`src/rtl/mux_scan_pkg.sv`:
```
// mux_scan_pkg
//   Shared definitions for the mux scan sequencer: FSM state encoding,
//   channel count and channel-index width.
package mux_scan_pkg;

    typedef enum logic {
        IDLE = 1'b0,
        SCAN = 1'b1
    } state_t;

    localparam int NUM_CH = 4;
    localparam int CH_W   = 2;

endpackage

```
`src/rtl/mux_scan_sequencer_dwell_timer.sv`:
```
// dwell_timer
//   Counts clock cycles a channel has been selected. Raises 'last' while the
//   count sits at DWELL-1 so the owner can sample and advance on that edge.
//   The count wraps to zero on the edge where 'last' is high.
// Ports:
//   clk   rising-edge clock
//   rst   synchronous active-high reset (count -> 0)
//   clr   synchronous clear (count -> 0), takes priority over en
//   en    advance the count on this edge
//   last  high when count == DWELL-1
module dwell_timer #(
    parameter int DWELL = 4
) (
    input  logic clk,
    input  logic rst,
    input  logic clr,
    input  logic en,
    output logic last
);

    // DWELL >= 2, so $clog2 is at least 1; the guard keeps a 1-bit floor.
    localparam int CW = (DWELL > 2) ? $clog2(DWELL) : 1;
    localparam logic [CW-1:0] TERM = CW'(DWELL - 1);

    logic [CW-1:0] dwell_cnt;

    assign last = (dwell_cnt == TERM);

    always_ff @(posedge clk) begin
        if (rst || clr) begin
            dwell_cnt <= '0;
        end else if (en) begin
            if (last) begin
                dwell_cnt <= '0;
            end else begin
                dwell_cnt <= dwell_cnt + CW'(1);
            end
        end
    end

endmodule

```
`src/rtl/mux_scan_sequencer.sv`:
```
// mux_scan_sequencer
//   Drives the select lines of a 4-to-1 mux through channels 0..3, holding
//   each channel for DWELL cycles, samples the mux output at the end of each
//   dwell and publishes a 4-bit frame (bit n = channel n).
// Ports:
//   clk          rising-edge clock
//   rst          synchronous active-high reset
//   start        begin a scan (only looked at in IDLE)
//   cont         continuous mode, looked at only on the frame-end edge
//   y_in         mux output Y, assumed synchronous to clk
//   s1, s0       registered channel select to the mux
//   busy         high while scanning (directly reflects the FSM state)
//   frame        last completed frame, updated atomically
//   frame_valid  one-cycle pulse on the cycle frame takes a new value
//
// Output handshake: frame_valid is a valid-only strobe with no ready; the
// consumer must capture frame on the cycle frame_valid is high, although
// frame itself holds until the next pulse.
module mux_scan_sequencer
    import mux_scan_pkg::*;
#(
    parameter int DWELL = 4
) (
    input  logic       clk,
    input  logic       rst,
    input  logic       start,
    input  logic       cont,
    input  logic       y_in,
    output logic       s1,
    output logic       s0,
    output logic       busy,
    output logic [3:0] frame,
    output logic       frame_valid
);

    localparam logic [CH_W-1:0] LAST_CH = CH_W'(NUM_CH - 1);

    state_t          state, state_n;
    logic [CH_W-1:0] ch, ch_n;
    // Channel 3 is never stored: it goes straight into the frame.
    logic [2:0]      shadow, shadow_n;
    logic [3:0]      frame_n;
    logic            frame_valid_n;
    logic            tmr_clr, tmr_en, tmr_last;

    dwell_timer #(
        .DWELL (DWELL)
    ) u_dwell_timer (
        .clk  (clk),
        .rst  (rst),
        .clr  (tmr_clr),
        .en   (tmr_en),
        .last (tmr_last)
    );

    assign s1   = ch[1];
    assign s0   = ch[0];
    assign busy = (state == SCAN);

    always_comb begin
        state_n       = state;
        ch_n          = ch;
        shadow_n      = shadow;
        frame_n       = frame;
        frame_valid_n = 1'b0;
        tmr_clr       = 1'b0;
        tmr_en        = 1'b0;

        case (state)
            IDLE: begin
                // Timer held at zero so the first dwell is full length.
                ch_n    = '0;
                tmr_clr = 1'b1;
                if (start) begin
                    state_n = SCAN;
                end
            end
            SCAN: begin
                tmr_en = 1'b1;
                if (tmr_last) begin
                    if (ch == LAST_CH) begin
                        // Frame end: publish the whole frame in one edge.
                        frame_n       = {y_in, shadow};
                        frame_valid_n = 1'b1;
                        ch_n          = '0;
                        if (!cont) begin
                            state_n = IDLE;
                        end
                    end else begin
                        for (int n = 0; n < 3; n++) begin
                            if (ch == CH_W'(n)) begin
                                shadow_n[n] = y_in;
                            end
                        end
                        ch_n = ch + CH_W'(1);
                    end
                end
            end
            default: begin
                state_n = IDLE;
                ch_n    = '0;
            end
        endcase
    end

    always_ff @(posedge clk) begin
        if (rst) begin
            state       <= IDLE;
            ch          <= '0;
            shadow      <= '0;
            frame       <= '0;
            frame_valid <= 1'b0;
        end else begin
            state       <= state_n;
            ch          <= ch_n;
            shadow      <= shadow_n;
            frame       <= frame_n;
            frame_valid <= frame_valid_n;
        end
    end

endmodule

```
`config.mk`:
```
export PLATFORM = ihp-sg13g2
export DESIGN_NAME = mux_scan_sequencer
export DESIGN_NICKNAME = d
export VERILOG_FILES = /design/src/rtl/mux_scan_pkg.sv /design/src/rtl/mux_scan_sequencer_dwell_timer.sv /design/src/rtl/mux_scan_sequencer.sv
export SDC_FILE = /design/constraint.sdc
export NUM_CORES = 1
export LEC_CHECK = 0
export BUFFER_PORTS_ARGS = -buffer_cell sg13g2_buf_2
export CAP_MARGIN = 20
export CORE_AREA = 20 20 83 86
export DETAILED_ROUTE_END_ITERATION = 8
export DIE_AREA = 0 0 103 106
export GPL_ROUTABILITY_DRIVEN = 0
export PLACE_DENSITY_LB_ADDON = 0.08
export SYNTH_ARGS = -nofsm -noshare
export SYNTH_HDL_FRONTEND = slang
export SYNTH_SLANG_ARGS = --single-unit
```
`constraint.sdc`:
```
create_clock -name clk -period 0.9 [get_ports clk]
set_input_delay 0.09 -clock clk [delete_from_list [all_inputs] [get_ports clk]]
set_output_delay 0.09 -clock clk [all_outputs]
set_load 0.03 [all_outputs]
```
`ihp-sg13g2_excerpts/config.mk`:
```
# Some lines of ihp-sg13g2/config.mk
# A value set with ?= is a default, which the design's own settings replace.
export DONT_USE_CELLS += \
sg13g2_lgcp_1 \
sg13g2_sighold \
sg13g2_slgcp_1 \
sg13g2_dfrbp_2
export MIN_ROUTING_LAYER    ?= Metal2
export MAX_ROUTING_LAYER    ?= Metal5
```
`ihp-sg13g2_excerpts/tech.lef`:
```
# Some lines of ihp-sg13g2/lef/sg13g2_tech.lef
LAYER Metal1
  TYPE ROUTING ;
  DIRECTION HORIZONTAL ;
  PITCH 0.42 ;
  WIDTH 0.16 ;
END Metal1
LAYER Metal2
  TYPE ROUTING ;
  DIRECTION VERTICAL ;
  PITCH 0.48 ;
  WIDTH 0.20 ;
END Metal2
LAYER Metal3
  TYPE ROUTING ;
  DIRECTION HORIZONTAL ;
  PITCH 0.42 ;
  WIDTH 0.20 ;
END Metal3
LAYER Metal4
  TYPE ROUTING ;
  DIRECTION VERTICAL ;
  PITCH 0.48 ;
  WIDTH 0.20 ;
END Metal4
LAYER Metal5
  TYPE ROUTING ;
  DIRECTION HORIZONTAL ;
  PITCH 0.42 ;
  WIDTH 0.20 ;
END Metal5
# Some lines of ihp-sg13g2/lef/sg13g2_stdcell.lef
SITE CoreSite
  CLASS CORE ;
  SIZE 0.48 BY 3.78 ;
END CoreSite
```
`ihp-sg13g2_excerpts/setRC.tcl`:
```
# Some lines of ihp-sg13g2/setRC.tcl
# Resistance in kohm and capacitance in pF, per um of wire. Final timing uses extracted values instead.
set_layer_rc -layer Metal2 -resistance 2.53519E-03 -capacitance 1.69121E-04
set_layer_rc -layer Metal3 -resistance 1.54329E-03 -capacitance 1.82832E-04
set_layer_rc -layer Metal4 -resistance 6.31424E-04 -capacitance 1.66454E-04
set_layer_rc -layer Metal5 -resistance 6.84051E-04 -capacitance 8.57431E-05
set_wire_rc -signal -resistance 2.07259E-03 -capacitance 1.73072E-04
set_wire_rc -clock -resistance 2.48603E-03 -capacitance 1.44812E-04
```
`ihp-sg13g2_excerpts/cells.lib`:
```
/* An excerpt, not the whole library; the values are those that the flow read. Cells: for some kinds
   of gate, the type with the most instances after synthesis (run 1). Some cells of the worst setup
   path after synthesis (run 1) are included. Some of that path's arcs have their delay table, with
   only the index points near the path's slews and loads. Where several tables fit an arc's edges,
   the slowest sets its delay; tables that set no delay on this path are left out. Further tables
   are examples, with their first few index points only. Other cells, attributes and tables are
   omitted. */
/* ihp-sg13g2/lib/sg13g2_stdcell_typ_1p20V_25C.lib */
library (sg13g2_stdcell_typ_1p20V_25C) {
  delay_model : table_lookup;
  capacitive_load_unit (1,pf);
  leakage_power_unit : "1pW";
  time_unit : "1ns";
  voltage_unit : "1V";
  input_threshold_pct_fall : 50;
  input_threshold_pct_rise : 50;
  nom_temperature : 25;
  nom_voltage : 1.2;
  output_threshold_pct_fall : 50;
  output_threshold_pct_rise : 50;
  slew_lower_threshold_pct_fall : 20;
  slew_lower_threshold_pct_rise : 20;
  slew_upper_threshold_pct_fall : 80;
  slew_upper_threshold_pct_rise : 80;
  operating_conditions (sg13g2_stdcell_typ_1p20V_25C) {
    process : 1;
    temperature : 25;
    voltage : 1.2;
  }
  lu_table_template (TIMING_DELAY_7x7ds1) {
    variable_1 : input_net_transition;
    variable_2 : total_output_net_capacitance;
  }
  power_lut_template (passive_POWER_7x1ds1) {
    variable_1 : input_transition_time;
  }
  cell (sg13g2_buf_4) {
    area : 14.5152;
    pin (X) {
      direction : "output";
      function : "A";
      max_capacitance : 1.2;
      timing () {
        related_pin : "A";
        timing_sense : positive_unate;
        timing_type : combinational;
        cell_fall (TIMING_DELAY_7x7ds1) {
          index_1 ("0.0186, 0.0966, 0.174");
          index_2 ("0.001, 0.0936");
          values ( \
            "0.0624446, 0.126646", \
            "0.0998451, 0.165055", \
            "0.124525, 0.191821" \
          );
        }
      }
    }
    pin (A) {
      direction : "input";
      capacitance : 0.00370215;
      rise_capacitance : 0.0038592;
      fall_capacitance : 0.00354511;
    }
  }
  cell (sg13g2_dfrbpq_1) {
    area : 48.9888;
    cell_leakage_power : 510.516;
    pin (Q) {
      direction : "output";
      function : "IQ";
      max_capacitance : 0.3;
      timing () {
        related_pin : "CLK";
        timing_sense : non_unate;
        timing_type : rising_edge;
        cell_rise (TIMING_DELAY_7x7ds1) {
          index_1 ("0.0186, 0.0966");
          index_2 ("0.0234, 0.039, 0.0648, 0.108");
          values ( \
            "0.221556, 0.264872, 0.336742, 0.456284", \
            "0.259702, 0.303134, 0.374646, 0.494267" \
          );
        }
      }
    }
    pin (CLK) {
      direction : "input";
      capacitance : 0.00276968;
      rise_capacitance : 0.00296935;
      fall_capacitance : 0.00253673;
      internal_power () {
        rise_power (passive_POWER_7x1ds1) {
          index_1 ("0.0186, 0.0966, 0.174");
          values ( \
            "0.0110468, 0.0106605, 0.0106869" \
          );
        }
      }
    }
    pin (D) {
      direction : "input";
      capacitance : 0.00141962;
      rise_capacitance : 0.00140953;
      fall_capacitance : 0.00142972;
    }
    pin (RESET_B) {
      direction : "input";
      capacitance : 0.00508666;
      rise_capacitance : 0.00509659;
      fall_capacitance : 0.00507838;
    }
    ff (IQ,IQN) {
      clear : "RESET_B'";
      clocked_on : "CLK";
      next_state : "D";
    }
  }
  cell (sg13g2_mux2_1) {
    area : 18.144;
    cell_leakage_power : 246.339;
    pin (X) {
      direction : "output";
      function : "(!S*A0)+(S*A1)";
      max_capacitance : 0.3;
      timing () {
        related_pin : "S";
        timing_sense : negative_unate;
        timing_type : combinational;
        when : "(A0 * !A1)";
        cell_rise (TIMING_DELAY_7x7ds1) {
          index_1 ("0.0186, 0.0966");
          index_2 ("0.001, 0.0234");
          values ( \
            "0.115562, 0.184804", \
            "0.148863, 0.218209" \
          );
        }
      }
    }
    pin (A0) {
      direction : "input";
      capacitance : 0.00278055;
      rise_capacitance : 0.00282301;
      fall_capacitance : 0.00273808;
    }
    pin (A1) {
      direction : "input";
      capacitance : 0.00288461;
      rise_capacitance : 0.0029269;
      fall_capacitance : 0.00284232;
    }
    pin (S) {
      direction : "input";
      capacitance : 0.00505031;
      rise_capacitance : 0.00509659;
      fall_capacitance : 0.00500403;
    }
  }
  cell (sg13g2_nand4_1) {
    area : 10.8864;
    pin (Y) {
      direction : "output";
      function : "!(A*B*C*D)";
      max_capacitance : 0.3;
      timing () {
        related_pin : "C";
        timing_sense : negative_unate;
        timing_type : combinational;
        cell_fall (TIMING_DELAY_7x7ds1) {
          index_1 ("0.174, 0.3294, 0.6408");
          index_2 ("0.001, 0.0234");
          values ( \
            "0.122763, 0.31317", \
            "0.149237, 0.359991", \
            "0.184844, 0.43981" \
          );
        }
      }
    }
    pin (A) {
      direction : "input";
      capacitance : 0.00287103;
      rise_capacitance : 0.00290247;
      fall_capacitance : 0.00283958;
    }
    pin (B) {
      direction : "input";
      capacitance : 0.00301034;
      rise_capacitance : 0.00310698;
      fall_capacitance : 0.00291369;
    }
    pin (C) {
      direction : "input";
      capacitance : 0.00302907;
      rise_capacitance : 0.00313842;
      fall_capacitance : 0.00291972;
    }
    pin (D) {
      direction : "input";
      capacitance : 0.00299934;
      rise_capacitance : 0.00312127;
      fall_capacitance : 0.00287742;
    }
  }
  cell (sg13g2_nor2b_1) {
    area : 9.072;
    cell_leakage_power : 130.258;
    pin (Y) {
      direction : "output";
      function : "!(A+!B_N)";
      max_capacitance : 0.3;
    }
    pin (A) {
      direction : "input";
      capacitance : 0.00292348;
      rise_capacitance : 0.00299738;
      fall_capacitance : 0.00284958;
    }
    pin (B_N) {
      direction : "input";
      capacitance : 0.00226593;
      rise_capacitance : 0.00229613;
      fall_capacitance : 0.00223574;
    }
  }
  cell (sg13g2_or2_1) {
    area : 9.072;
    pin (X) {
      direction : "output";
      function : "(A+B)";
      max_capacitance : 0.3;
      timing () {
        related_pin : "B";
        timing_sense : positive_unate;
        timing_type : combinational;
        cell_fall (TIMING_DELAY_7x7ds1) {
          index_1 ("0.0966, 0.174, 0.3294");
          index_2 ("0.001, 0.0234");
          values ( \
            "0.117977, 0.183621", \
            "0.140645, 0.207804", \
            "0.173712, 0.24389" \
          );
        }
      }
    }
    pin (A) {
      direction : "input";
      capacitance : 0.00246875;
      rise_capacitance : 0.0024593;
      fall_capacitance : 0.00247819;
    }
    pin (B) {
      direction : "input";
      capacitance : 0.00229712;
      rise_capacitance : 0.00234896;
      fall_capacitance : 0.00224527;
    }
  }
}
```
=== Word-level counts from Yosys, hierarchy flattened ===
Cells that the tools add are included.

* Logic and storage cells: 37
* Input port bits: 5
* Bits in registers: 13
* Output and inout port bits: 8

* Eq/ne operators: 5
* Reductions and logical operators: 7
* Multiplexer cells: 12
* Bitwise gates (word level): 3
* $add $sub $neg: 2

{| class="wikitable"
|+ Operators by type and width
! kind !! count
|-
| 4-bit AND reduction || 3
|-
| 1-bit two-way mux || 7
|-
| 2-bit == test, second input constant || 3
|-
| 2-bit two-way mux || 3
|-
| 2-bit by 1-bit adder with 2-bit output, second input constant || 2
|-
| 2-bit case mux with 2 select lines || 1
|-
| 1-bit inverter || 3
|-
| 3-bit AND reduction || 1
|-
| 3-bit OR reduction || 1
|-
| 2-bit by 1-bit == test with 1-bit output, second input constant || 1
|-
| 2-bit zero test || 1
|-
| 2-bit by 1-bit inequality test with 1-bit output, second input constant || 1
|-
| 1-bit case mux with 2 select lines || 1
|-
| 1-bit logical OR || 1
|}

=== Depth between registers and ports, before layout ===
Gate-level depths: netlist (run 1).

* Depth in word-level cells: 4
* Gate-level depth with buffers: 4
* Gate-level depth less buffers: 3

=== Cells and area by module ===
From an unflattened synthesis (run 1), not the netlist that was laid out.

* Cell total of the unflattened synthesis: 59
* Area total of the unflattened synthesis: 1081.4 µm²

{| class="wikitable"
|+ By module, submodules not included
! module !! instances !! seq. area each (µm²) !! cells an instance !! area an instance (µm²)
|-
| mux_scan_sequencer || 1 || 538.9 || 50 || 901.8
|-
| dwell_timer || 1 || 98.0 || 9 || 179.6
|}

=== Worst setup path after synthesis (run 1) ===
OpenSTA, ideal clock, no wires.

* Path kind: reg2reg
* Start: register state, in the netlist busy
* End: register frame[0]
* Buffers on the path: 1
* Clock period less this slack: 925 ps
* Required time: 782 ps
* Arrival: 806 ps
* Slack: -25 ps
* Cell stages (with the launch flop): 5
* Setup time: 118 ps
* Cell sequence: dfrbpq_1 -> nand4_1 -> or2_1 -> buf_4 -> mux2_1

* Cells in the longest elaborated chain, start to end: 1

{| class="wikitable"
|+ Ends and longest elaborated chain
! item !! line !! source
|-
| from (decl) || mux_scan_sequencer.sv:38 || <nowiki>state_t state, state_n;</nowiki>
|-
| from (signal assigned) || mux_scan_sequencer.sv:114 || <nowiki>state <= state_n;</nowiki>
|-
| 3-bit AND reduction (no line) || - ||
|-
| to (signal assigned) || mux_scan_sequencer.sv:117 || <nowiki>frame <= frame_n;</nowiki>
|-
| to (decl) || mux_scan_sequencer.sv:32 || <nowiki>output logic [3:0] frame,</nowiki>
|}

No other way between the ends.
A chain may end at the register's enable or synchronous reset.

=== Final worst setup path (run 1) ===
* Start: register u_dwell_timer.dwell_cnt[0]
* End: register frame[0]

* Cells in the longest elaborated chain, start to end: 2

{| class="wikitable"
|+ Ends and longest elaborated chain
! item !! line !! source
|-
| from (decl) || mux_scan_sequencer_dwell_timer.sv:25 || <nowiki>logic [CW-1:0] dwell_cnt;</nowiki>
|-
| from (signal assigned) || mux_scan_sequencer_dwell_timer.sv:36 || <nowiki>dwell_cnt <= dwell_cnt + CW'(1);</nowiki>
|-
| 2-bit == test || mux_scan_sequencer_dwell_timer.sv:27 || <nowiki>assign last = (dwell_cnt == TERM);</nowiki>
|-
| 3-bit AND reduction (no line) || - ||
|}

No other way between the ends.

=== The excerpt's cells in the synthesized netlist (run 1) ===
{| class="wikitable"
|+ Instances and area
! cell !! count !! total area (µm²)
|-
| dfrbpq_1 || 13 || 636.9
|-
| nor2b_1 || 8 || 72.6
|-
| mux2_1 || 7 || 127.0
|-
| nand4_1 || 3 || 32.7
|-
| buf_4 || 1 || 14.5
|-
| or2_1 || 1 || 9.1
|-
| other types (9) || 19 || 165.1
|-
| all cells || 52 || 1057.8
|}

=== Worst setup path after synthesis (run 1), arc by arc ===
OpenSTA, ideal clock, no wires.

* Path kind: reg2reg
* Clock arrival at the launching flip-flop: 0.0000 ns

{| class="wikitable"
|+ Arcs
! cell !! pins !! edges !! input slew (ns) !! fanout !! output load (pF) !! arc delay (ns)
|-
| dfrbpq_1 || CLK->Q || rise->rise || 0.0000 || 6 || 0.0456 || 0.2741
|-
| nand4_1 || C->Y || rise->fall || 0.1919 || 3 || 0.0079 || 0.1853
|-
| or2_1 || B->X || fall->fall || 0.1451 || 1 || 0.0036 || 0.1398
|-
| buf_4 || A->X || fall->fall || 0.0328 || 5 || 0.0229 || 0.0845
|-
| mux2_1 || S->X || fall->rise || 0.0327 || 1 || 0.0014 || 0.1229
|}

* Arrival: 0.8064 ns
* Required time: 0.7819 ns
* Slack: -0.0246 ns

==> flow_metrics.py, run 1 <==
metrics = {
    "grt": {
        "groute.layer.metal4.usage": 0,
        "grt_pass1_wl_um": 2480,
        "antenna_found_initial": 0,
        "track_usage": 0.0222,
        "grt_pass1_vias": 412,
        "top_usage_layer": "Metal2",
        "grt_start_max_net_pins": 8,
        "grt-ovfl-total": 0,
        "metal2_usage": 0.0556,
        "metal3_usage": 0.0359,
    },
    "sta": {
        "relSlewSlack": 0.934,
        "hold_viol": 0,
        "max_slew.worst_pin.slew_ns": 0.166,
        "finalSetupTns_ns": 0,
        "finalCritPeriodShare": 0.908,
        "skew_ns": 0.00643,
        "drv_fanout": 0,
        "setup_violations": 0,
        "slew_violations": 0,
        "fin_crit_ns": 0.817,
        "grt_setup_unrepaired": "no",
        "max_freq_ghz": 1.22,
    },
    "cts": {
        "numCtsBuffers": 3,
        "clkLatencyLatePin_ns": 0.17,
        "clkTransAtPathRegs_ns": 0.08,
        "cts_hold_buf": 0,
        "clock-sinks": 13,
        "h-tree-depth": 1,
        "clockBufferDepth": 2,
        "cts_tree": "built",
        "cts_root_buf": "buf_2",
    },
    "yosys": {
        "synth_area_leaders": "dfrbpq_1, mux2_1, nor2b_1",
        "synthCells": 52,
        "synth_area_mm2": 0.00106,
        "ys_top_cells_by_count": "dfrbpq_1, nor2b_1, mux2_1, nor2_1",
        "synth-seq-cells": 13,
        "yosys_warnings": 1,
        "synth-seq-area-share": 0.602,
        "synth_most_common_cell": "dfrbpq_1",
        "yosys.area.top_type": "dfrbpq_1",
        "yosys.area.top_type_share": 0.602,
        "ys.flop_type": "dfrbpq_1",
        "syn_area_per_cell_um2": 20.3,
        "synthDistinctLibCells": 15,
    },
    "worst_setup_path": {
        "cp.arrival_ns": 0.87,
        "critPathMaxFanout": 5,
        "critPathLaunchType": "flip-flop",
        "worstSetupEndpointType": "flip-flop",
        "crit_type": "reg -> reg",
        "rrSetupSlack_ns": 0.08,
        "rr_endpoint": "frame[0]",
        "critPathRequiredTime_ns": 0.96,
        "reg2reg_from": "u_dwell_timer.dwell_cnt[0]",
        "r2r_cells": 3,
    },
    "final_layout": {
        "multi_input_area_um2": 383,
        "area_growth_pct": 23.7,
        "fillers": 259,
        "fin_nets": 89,
        "diodes": 0,
        "drive_gt1_frac": 0.229,
        "seq_area_um2": 642,
    },
    "route": {
        "metal2_length_um": 832,
        "metal3_wirelength_um": 738,
        "wl_um": 1570,
        "drc": 0,
        "wl_per_cell_um": 18.9,
        "initialDrtViolationCount": 7,
        "vias": 378,
        "viasPerCell": 4.55,
        "drt-pass1-iter-count": 3,
        "ant_nets": 0,
        "wl_metal4_um": 0,
    },
    "pwr": {
        "leakagePower_nw": 156,
        "pwr-share-clk": 0.185,
        "p_comb_frac": 0.033,
        "p_int_mw": 0.864,
        "power_mw": 1.00,
        "power_density_mw_per_mm2": 766,
        "power.switching_mw": 0.139,
        "vdd_drop_max_mv": 1.77,
        "switching_share": 0.138,
        "power_frac_seq": 0.783,
    },
    "die": {
        "rows": 16,
        "coreArea_mm2": 0.00377,
        "io_pins": 13,
        "dieWidth_um": 103,
        "tap_cells": 0,
        "start_util": 0.280,
        "die_area_mm2": 0.0109,
        "die_y_um": 106,
    },
    "worst_hold_path": {
        "hp-start": "rst",
        "whs_endpoint": "busy",
        "worstHoldPathType": "in -> reg",
        "min_path_cells": 2,
    },
    "job": {
        "cap_violations": 0,
    },
    "placed_design": {
        "dp_hpwl_um": 1300,
        "port_buffers": 12,
    },
    "outcome": {
        "status": "finished, final reports clean",
    },
}
[power by group through the flow]
stage	sequential (mW)	combinational (mW)	clock (mW)
detailed placement	0.801	0.0326	0
global placement	0.801	0.0332	0
finish	0.785	0.0326	0.185
CTS	0.782	0.0327	0.199
global route	0.782	0.0369	0.211
floorplan	0.804	0.0157	0
[flip-flops by register name, summed over array words and instances, names as in the netlist]
signal	cells
frame_valid	1
ch	2
frame	4
busy	1
shadow	3
u_dwell_timer.dwell_cnt	2
[how the worst max path moves through the flow]
| stage | startpoint | endpoint | slack [ns] | depth (start not counted) |
|---|---|---|---|---|
| after CTS | u_dwell_timer.dwell_cnt[0] | frame[0] | 0.03 | 3 |
| after global placement | u_dwell_timer.dwell_cnt[1] | frame[0] | 0.08 | 3 |
| after global routing | u_dwell_timer.dwell_cnt[1] | frame[0] | 0.003 | 3 |
| after detailed placement | u_dwell_timer.dwell_cnt[0] | frame[0] | 0.07 | 3 |
| after floorplan | busy | frame[0] | 0.05 | 4 |
| final | u_dwell_timer.dwell_cnt[0] | frame[0] | 0.08 | 3 |
[cell type report]
type	count	area share
clock buffer	3	0.0208
clock inverter	1	0.00416
inverter	2	0.00832
multi-input combinational	34	0.293
sequential	13	0.491
tie	13	0.0721
timing repair buffer	17	0.111
[placed cells by master, fill, tap and decap left out, drive strengths merged]
cell type | netlist | final
xnor2 | 3 | 3
nand2b | 1 | 1
mux2 | 7 | 7
buf | 2 | 20
nor2b | 8 | 8
or2 | 1 | 1
inv | 2 | 3
nor3 | 2 | 2
nand3 | 1 | 1
nand4 | 3 | 3
dfrbpq | 13 | 13
nor2 | 7 | 7
tiehi | 1 | 13
and2 | 1 | 1
[layer usage]
metal	vias up	part of all wire
Metal1	228	-
Metal2	150	0.53
Metal3	0	0.47
Metal4	0	0
Metal5	-	0
[cell families after synthesis]
logic type | Yosys count | synth area share
XOR/XNOR | 3 | 0.0412
multiplexers | 7 | 0.120
buffers and inverters | 4 | 0.0309
flip-flops | 13 | 0.602
AND/OR/NAND/NOR | 24 | 0.199
other | 1 | 0.00686
[worst max-delay path, cell delays in order, from the launching register on]
cell      delay [ns]
dfrbpq_2        0.23
nand4_1         0.12
or2_2           0.20
mux2_1          0.15
[metrics by stage]
stage	cell area, µm²	hold slack [ns]	util	instances	setup slack (ns)
6_report	1310	0.0831	0.347	83	0.0827
5_1_grt	1310	0.0826	0.347	83	0.00338
4_1_cts	1290	0.0748	0.342	81	0.0345
3_5_place_dp	1260	0.273	0.333	77	0.0720
3_3_place_gp	1260	0.271	0.333	77	0.0811
2_1_floorplan	1150	0.201	-	64	0.0481
[timing repair]
action                     in CTS  in global routing
setup buffers                   0                  2
setup endpoints to repair       0                  5
resized for setup               0                  2
Note: power is estimated with default switching activity, not from simulation.
==> run 2, diff against run 1 <==
- RECOVER_POWER: unset -> 50
==> flow_metrics.py, run 2 (synthesis results as in run 1) <==
metrics = {
    "route": {
        "initialDrtViolationCount": 6,
        "drt-pass1-iter-count": 3,
        "top_layer": "Metal3",
        "viasPerCell": 4.61,
        "wl_um": 1560,
        "wl_per_cell_um": 18.8,
        "drc": 0,
        "vias": 383,
        "ant_nets": 0,
        "wl_metal4_um": 0,
        "metal2_length_um": 830,
        "metal3_wirelength_um": 733,
    },
    "sta": {
        "hold_slack_ns": 0.0833,
        "max_slew.worst_pin.slew_ns": 0.166,
        "finalCritPeriodShare": 0.908,
        "setup_violations": 0,
        "grt_setup_unrepaired": "no",
        "fin_crit_ns": 0.817,
        "relSlewSlack": 0.934,
        "slew_violations": 0,
        "max_freq_ghz": 1.22,
        "hold_viol": 0,
        "fin_ws_ns": 0.0826,
        "drv_fanout": 0,
        "finalSetupTns_ns": 0,
        "skew_ns": 0.00646,
    },
    "worst_hold_path": {
        "min_path_cells": 2,
        "worstHoldPathType": "in -> reg",
    },
    "final_layout": {
        "postLayoutCellArea_mm2": 0.00130,
        "diodes": 0,
        "utilization": 0.343,
        "area_growth_pct": 22.5,
        "largest_register": "frame",
        "fin_nets": 89,
        "most-common-layout-cells": "tiehi, dfrbpq_1, buf_1",
        "largestRegisters": "frame x4, shadow x3",
        "layout_commonest_cell": "tiehi",
        "largest_reg_flops": 4,
        "drive_gt1_frac": 0.145,
    },
    "grt": {
        "grt_start_max_net_pins": 8,
        "track_usage": 0.0222,
        "grt_pass1_vias": 412,
        "grt_pass1_wl_um": 2480,
        "grt-ovfl-total": 0,
        "antenna_found_initial": 0,
    },
    "cts": {
        "numCtsBuffers": 3,
        "cts_tree": "built",
        "cts_root_buf": "buf_2",
        "clkTransAtPathRegs_ns": 0.08,
        "clock-sinks": 13,
        "h-tree-depth": 1,
        "clockBufferDepth": 2,
        "clkLatencyLatePin_ns": 0.17,
    },
    "worst_setup_path": {
        "critical_path.max_stage_delay_ns": 0.23,
        "cp.arrival_ns": 0.87,
        "cp_top_family": "simple AND/OR/NAND/NOR gates",
        "path_cells": "nand4_1 > or2_2 > mux2_1",
        "r2r_cells": 3,
        "critPathBufInv": 0,
        "worstSetupEndpointType": "flip-flop",
        "critPathMaxFanout": 5,
        "worstSetupPathDepth": 3,
        "crit_type": "reg -> reg",
        "cp_slowest_cell": "dfrbpq_2",
        "critPathLaunchType": "flip-flop",
        "critPathRequiredTime_ns": 0.96,
    },
    "die": {
        "dieWidth_um": 103,
        "rows": 16,
        "coreArea_mm2": 0.00377,
        "die_y_um": 106,
        "tap_cells": 0,
        "io_pins": 13,
        "start_util": 0.280,
        "die_area_mm2": 0.0109,
    },
    "placed_design": {
        "preCtsSetupSlack_ns": 0.0720,
        "dp_hpwl_um": 1300,
        "port_buffers": 12,
        "post_dp_cell_area_mm2": 0.00126,
    },
    "job": {
        "cap_violations": 0,
    },
    "pwr": {
        "vdd_drop_max_mv": 1.76,
        "power_density_mw_per_mm2": 773,
        "leakagePower_nw": 155,
    },
    "outcome": {
        "status": "finished, final reports clean",
    },
}
==> run 2: path summary, 6_finish.rpt <==
check	slack [ns]	start	end
min reg2reg	0.29	u_dwell_timer.dwell_cnt[0]	u_dwell_timer.dwell_cnt[0]
max	0.08	u_dwell_timer.dwell_cnt[0]	frame[0]
min	0.08	rst	busy
max reg2reg	0.08	u_dwell_timer.dwell_cnt[0]	frame[0]
==> run 2: final cells by class <==
class                           count  area, µm²
Fill cell                         265       2480
Sequential cell                    13        640
Multi-Input combinational cell     34        383
Timing Repair Buffer               17        134
Tie cell                           13       94.3
Clock buffer                        3       27.2
Inverter                            2       10.9
Clock inverter                      1       5.44
==> run 2: repair_timing <==
action	CTS	global route
hold buffers	0	0
setup buffers	0	2
resized for setup	0	2
setup endpoints to repair	0	5
==> run 2: where the power goes <==
group / internal, mW / switching [mW]
clock network: 0.0703 / 0.115
logic: 0.0118 / 0.0208
registers: 0.780 / 0.00333
total: 0.863 / 0.139
==> run 2: routing by layer <==
| metal | up-vias | track usage |
|---|---|---|
| Metal5 | - | 0 |
| Metal4 | 0 | 0 |
| Metal1 | 228 | - |
| Metal2 | 155 | 0.0556 |
| Metal3 | 0 | 0.0359 |
==> run 2: per-stage QoR <==
step | power [mW] | cells
floorplan | 0.820 | 64
global placement | 0.834 | 77
detailed placement | 0.833 | 77
CTS | 1.01 | 81
global route | 1.03 | 83
finish | 1.00 | 83
==> run 3, diff against run 2 <==
- CORE_AREA: 20 20 83 86 -> 18 18 81 84
- DIE_AREA: 0 0 103 106 -> 0 0 99 102
==> flow_metrics.py, run 3 (synthesis results as in run 1) <==
metrics = {
    "placed_design": {
        "port_buffers": 12,
        "dp.cells": 77,
        "post_dp_cell_area_mm2": 0.00126,
        "dp_hpwl_um": 1250,
        "preCtsSetupSlack_ns": 0.0563,
    },
    "final_layout": {
        "largestRegisters": "frame x4, shadow x3",
        "diodes": 0,
        "largest_register": "frame",
        "postLayoutCellArea_mm2": 0.00131,
        "utilization": 0.328,
        "multi_input_area_um2": 383,
        "largest_reg_flops": 4,
        "instances_no_fill": 85,
        "drive_gt1_frac": 0.165,
        "fillers": 280,
        "area_growth_pct": 24.2,
        "seq_area_um2": 644,
        "fin_nets": 91,
        "most-common-layout-cells": "tiehi, buf_1, dfrbpq_1, buf_2, nor2b_1",
    },
    "route": {
        "top_layer": "Metal3",
        "wl_per_cell_um": 19.5,
        "viasPerCell": 4.42,
        "vias": 376,
        "wl_um": 1660,
        "metal3_wirelength_um": 612,
        "drc": 0,
        "metal2_length_um": 1040,
        "ant_nets": 0,
        "drt-pass1-iter-count": 4,
        "initialDrtViolationCount": 14,
        "wl_metal4_um": 0,
    },
    "grt": {
        "grt_pass1_vias": 408,
        "grt-ovfl-total": 0,
        "grt_start_max_net_pins": 8,
        "track_usage": 0.0259,
        "grt_pass1_wl_um": 2680,
        "antenna_found_initial": 0,
    },
    "job": {
        "cap_violations": 0,
    },
    "die": {
        "die_y_um": 102,
        "die_area_mm2": 0.0101,
        "io_pins": 13,
        "rows": 17,
        "coreArea_mm2": 0.00401,
        "dieWidth_um": 99,
        "tap_cells": 0,
        "start_util": 0.264,
    },
    "sta": {
        "finalCritPeriodShare": 0.924,
        "drv_fanout": 0,
        "max_freq_ghz": 1.20,
        "hold_slack_ns": 0.0634,
        "fin_ws_ns": 0.0681,
        "hold_viol": 0,
        "relSlewSlack": 0.926,
        "finalSetupTns_ns": 0,
        "setup_violations": 0,
        "max_slew.worst_pin.slew_ns": 0.185,
        "skew_ns": 0.00494,
        "fin_crit_ns": 0.832,
        "slew_violations": 0,
    },
    "worst_setup_path": {
        "critPathRequiredTime_ns": 0.96,
        "crit_type": "reg -> reg",
        "critPathMaxFanout": 5,
        "rrSetupSlack_ns": 0.07,
        "worstSetupEndpointType": "flip-flop",
        "critPathLaunchType": "flip-flop",
        "cp.arrival_ns": 0.89,
    },
    "pwr": {
        "power_mw": 1.01,
        "vdd_drop_max_mv": 2.12,
        "power_density_mw_per_mm2": 772,
        "leakagePower_nw": 169,
    },
    "cts": {
        "clock-sinks": 13,
        "h-tree-depth": 1,
        "cts_tree": "built",
        "cts_hold_buf": 0,
        "cts_root_buf": "buf_2",
        "numCtsBuffers": 3,
        "clkTransAtPathRegs_ns": 0.08,
        "clockBufferDepth": 2,
        "clkLatencyLatePin_ns": 0.18,
    },
    "worst_hold_path": {
        "worstHoldPathType": "in -> reg",
    },
    "outcome": {
        "status": "finished, final reports clean",
    },
}
==> run 3: routing by layer <==
| layer | vias up | track usage |
|---|---|---|
| Metal5 | - | 0 |
| Metal4 | 0 | 0 |
| Metal3 | 0 | 0.0368 |
| Metal2 | 142 | 0.0701 |
| Metal1 | 234 | - |
==> run 3: cell type report <==
type                    instances  area share
clock buffers                   3      0.0207
repair buffers                 19       0.113
multi-input cells              34       0.291
inverters                       2     0.00829
tie cells                      13      0.0718
flip-flops and latches         13       0.490
clock inverters                 1     0.00414
==> run 3: worst paths after layout <==
kind,endpoint,from,cells after the start
worst max-delay path,frame[1],ch[0],3
worst min-delay path,busy,rst,2
worst max register to register,frame[1],ch[0],3
worst min register to register,u_dwell_timer.dwell_cnt[0],u_dwell_timer.dwell_cnt[0],1
==> run 3: timing repair <==
action / in CTS / in global routing
setup endpoints to repair: 0 / 4
setup buffers: 0 / 4
resized for setup: 0 / 3
==> run 3: critical path, cell delays in order (launching register included) <==
cell      delay, ns
dfrbpq_2       0.22
nand4_1        0.13
or2_2          0.21
mux2_1         0.15
==> run 3: report_power, final <==
part	internal, mW	total [mW]	switching, mW
Sequential	0.780	0.784	0.00350
Clock	0.0707	0.195	0.124
Combinational	0.0125	0.0348	0.0223
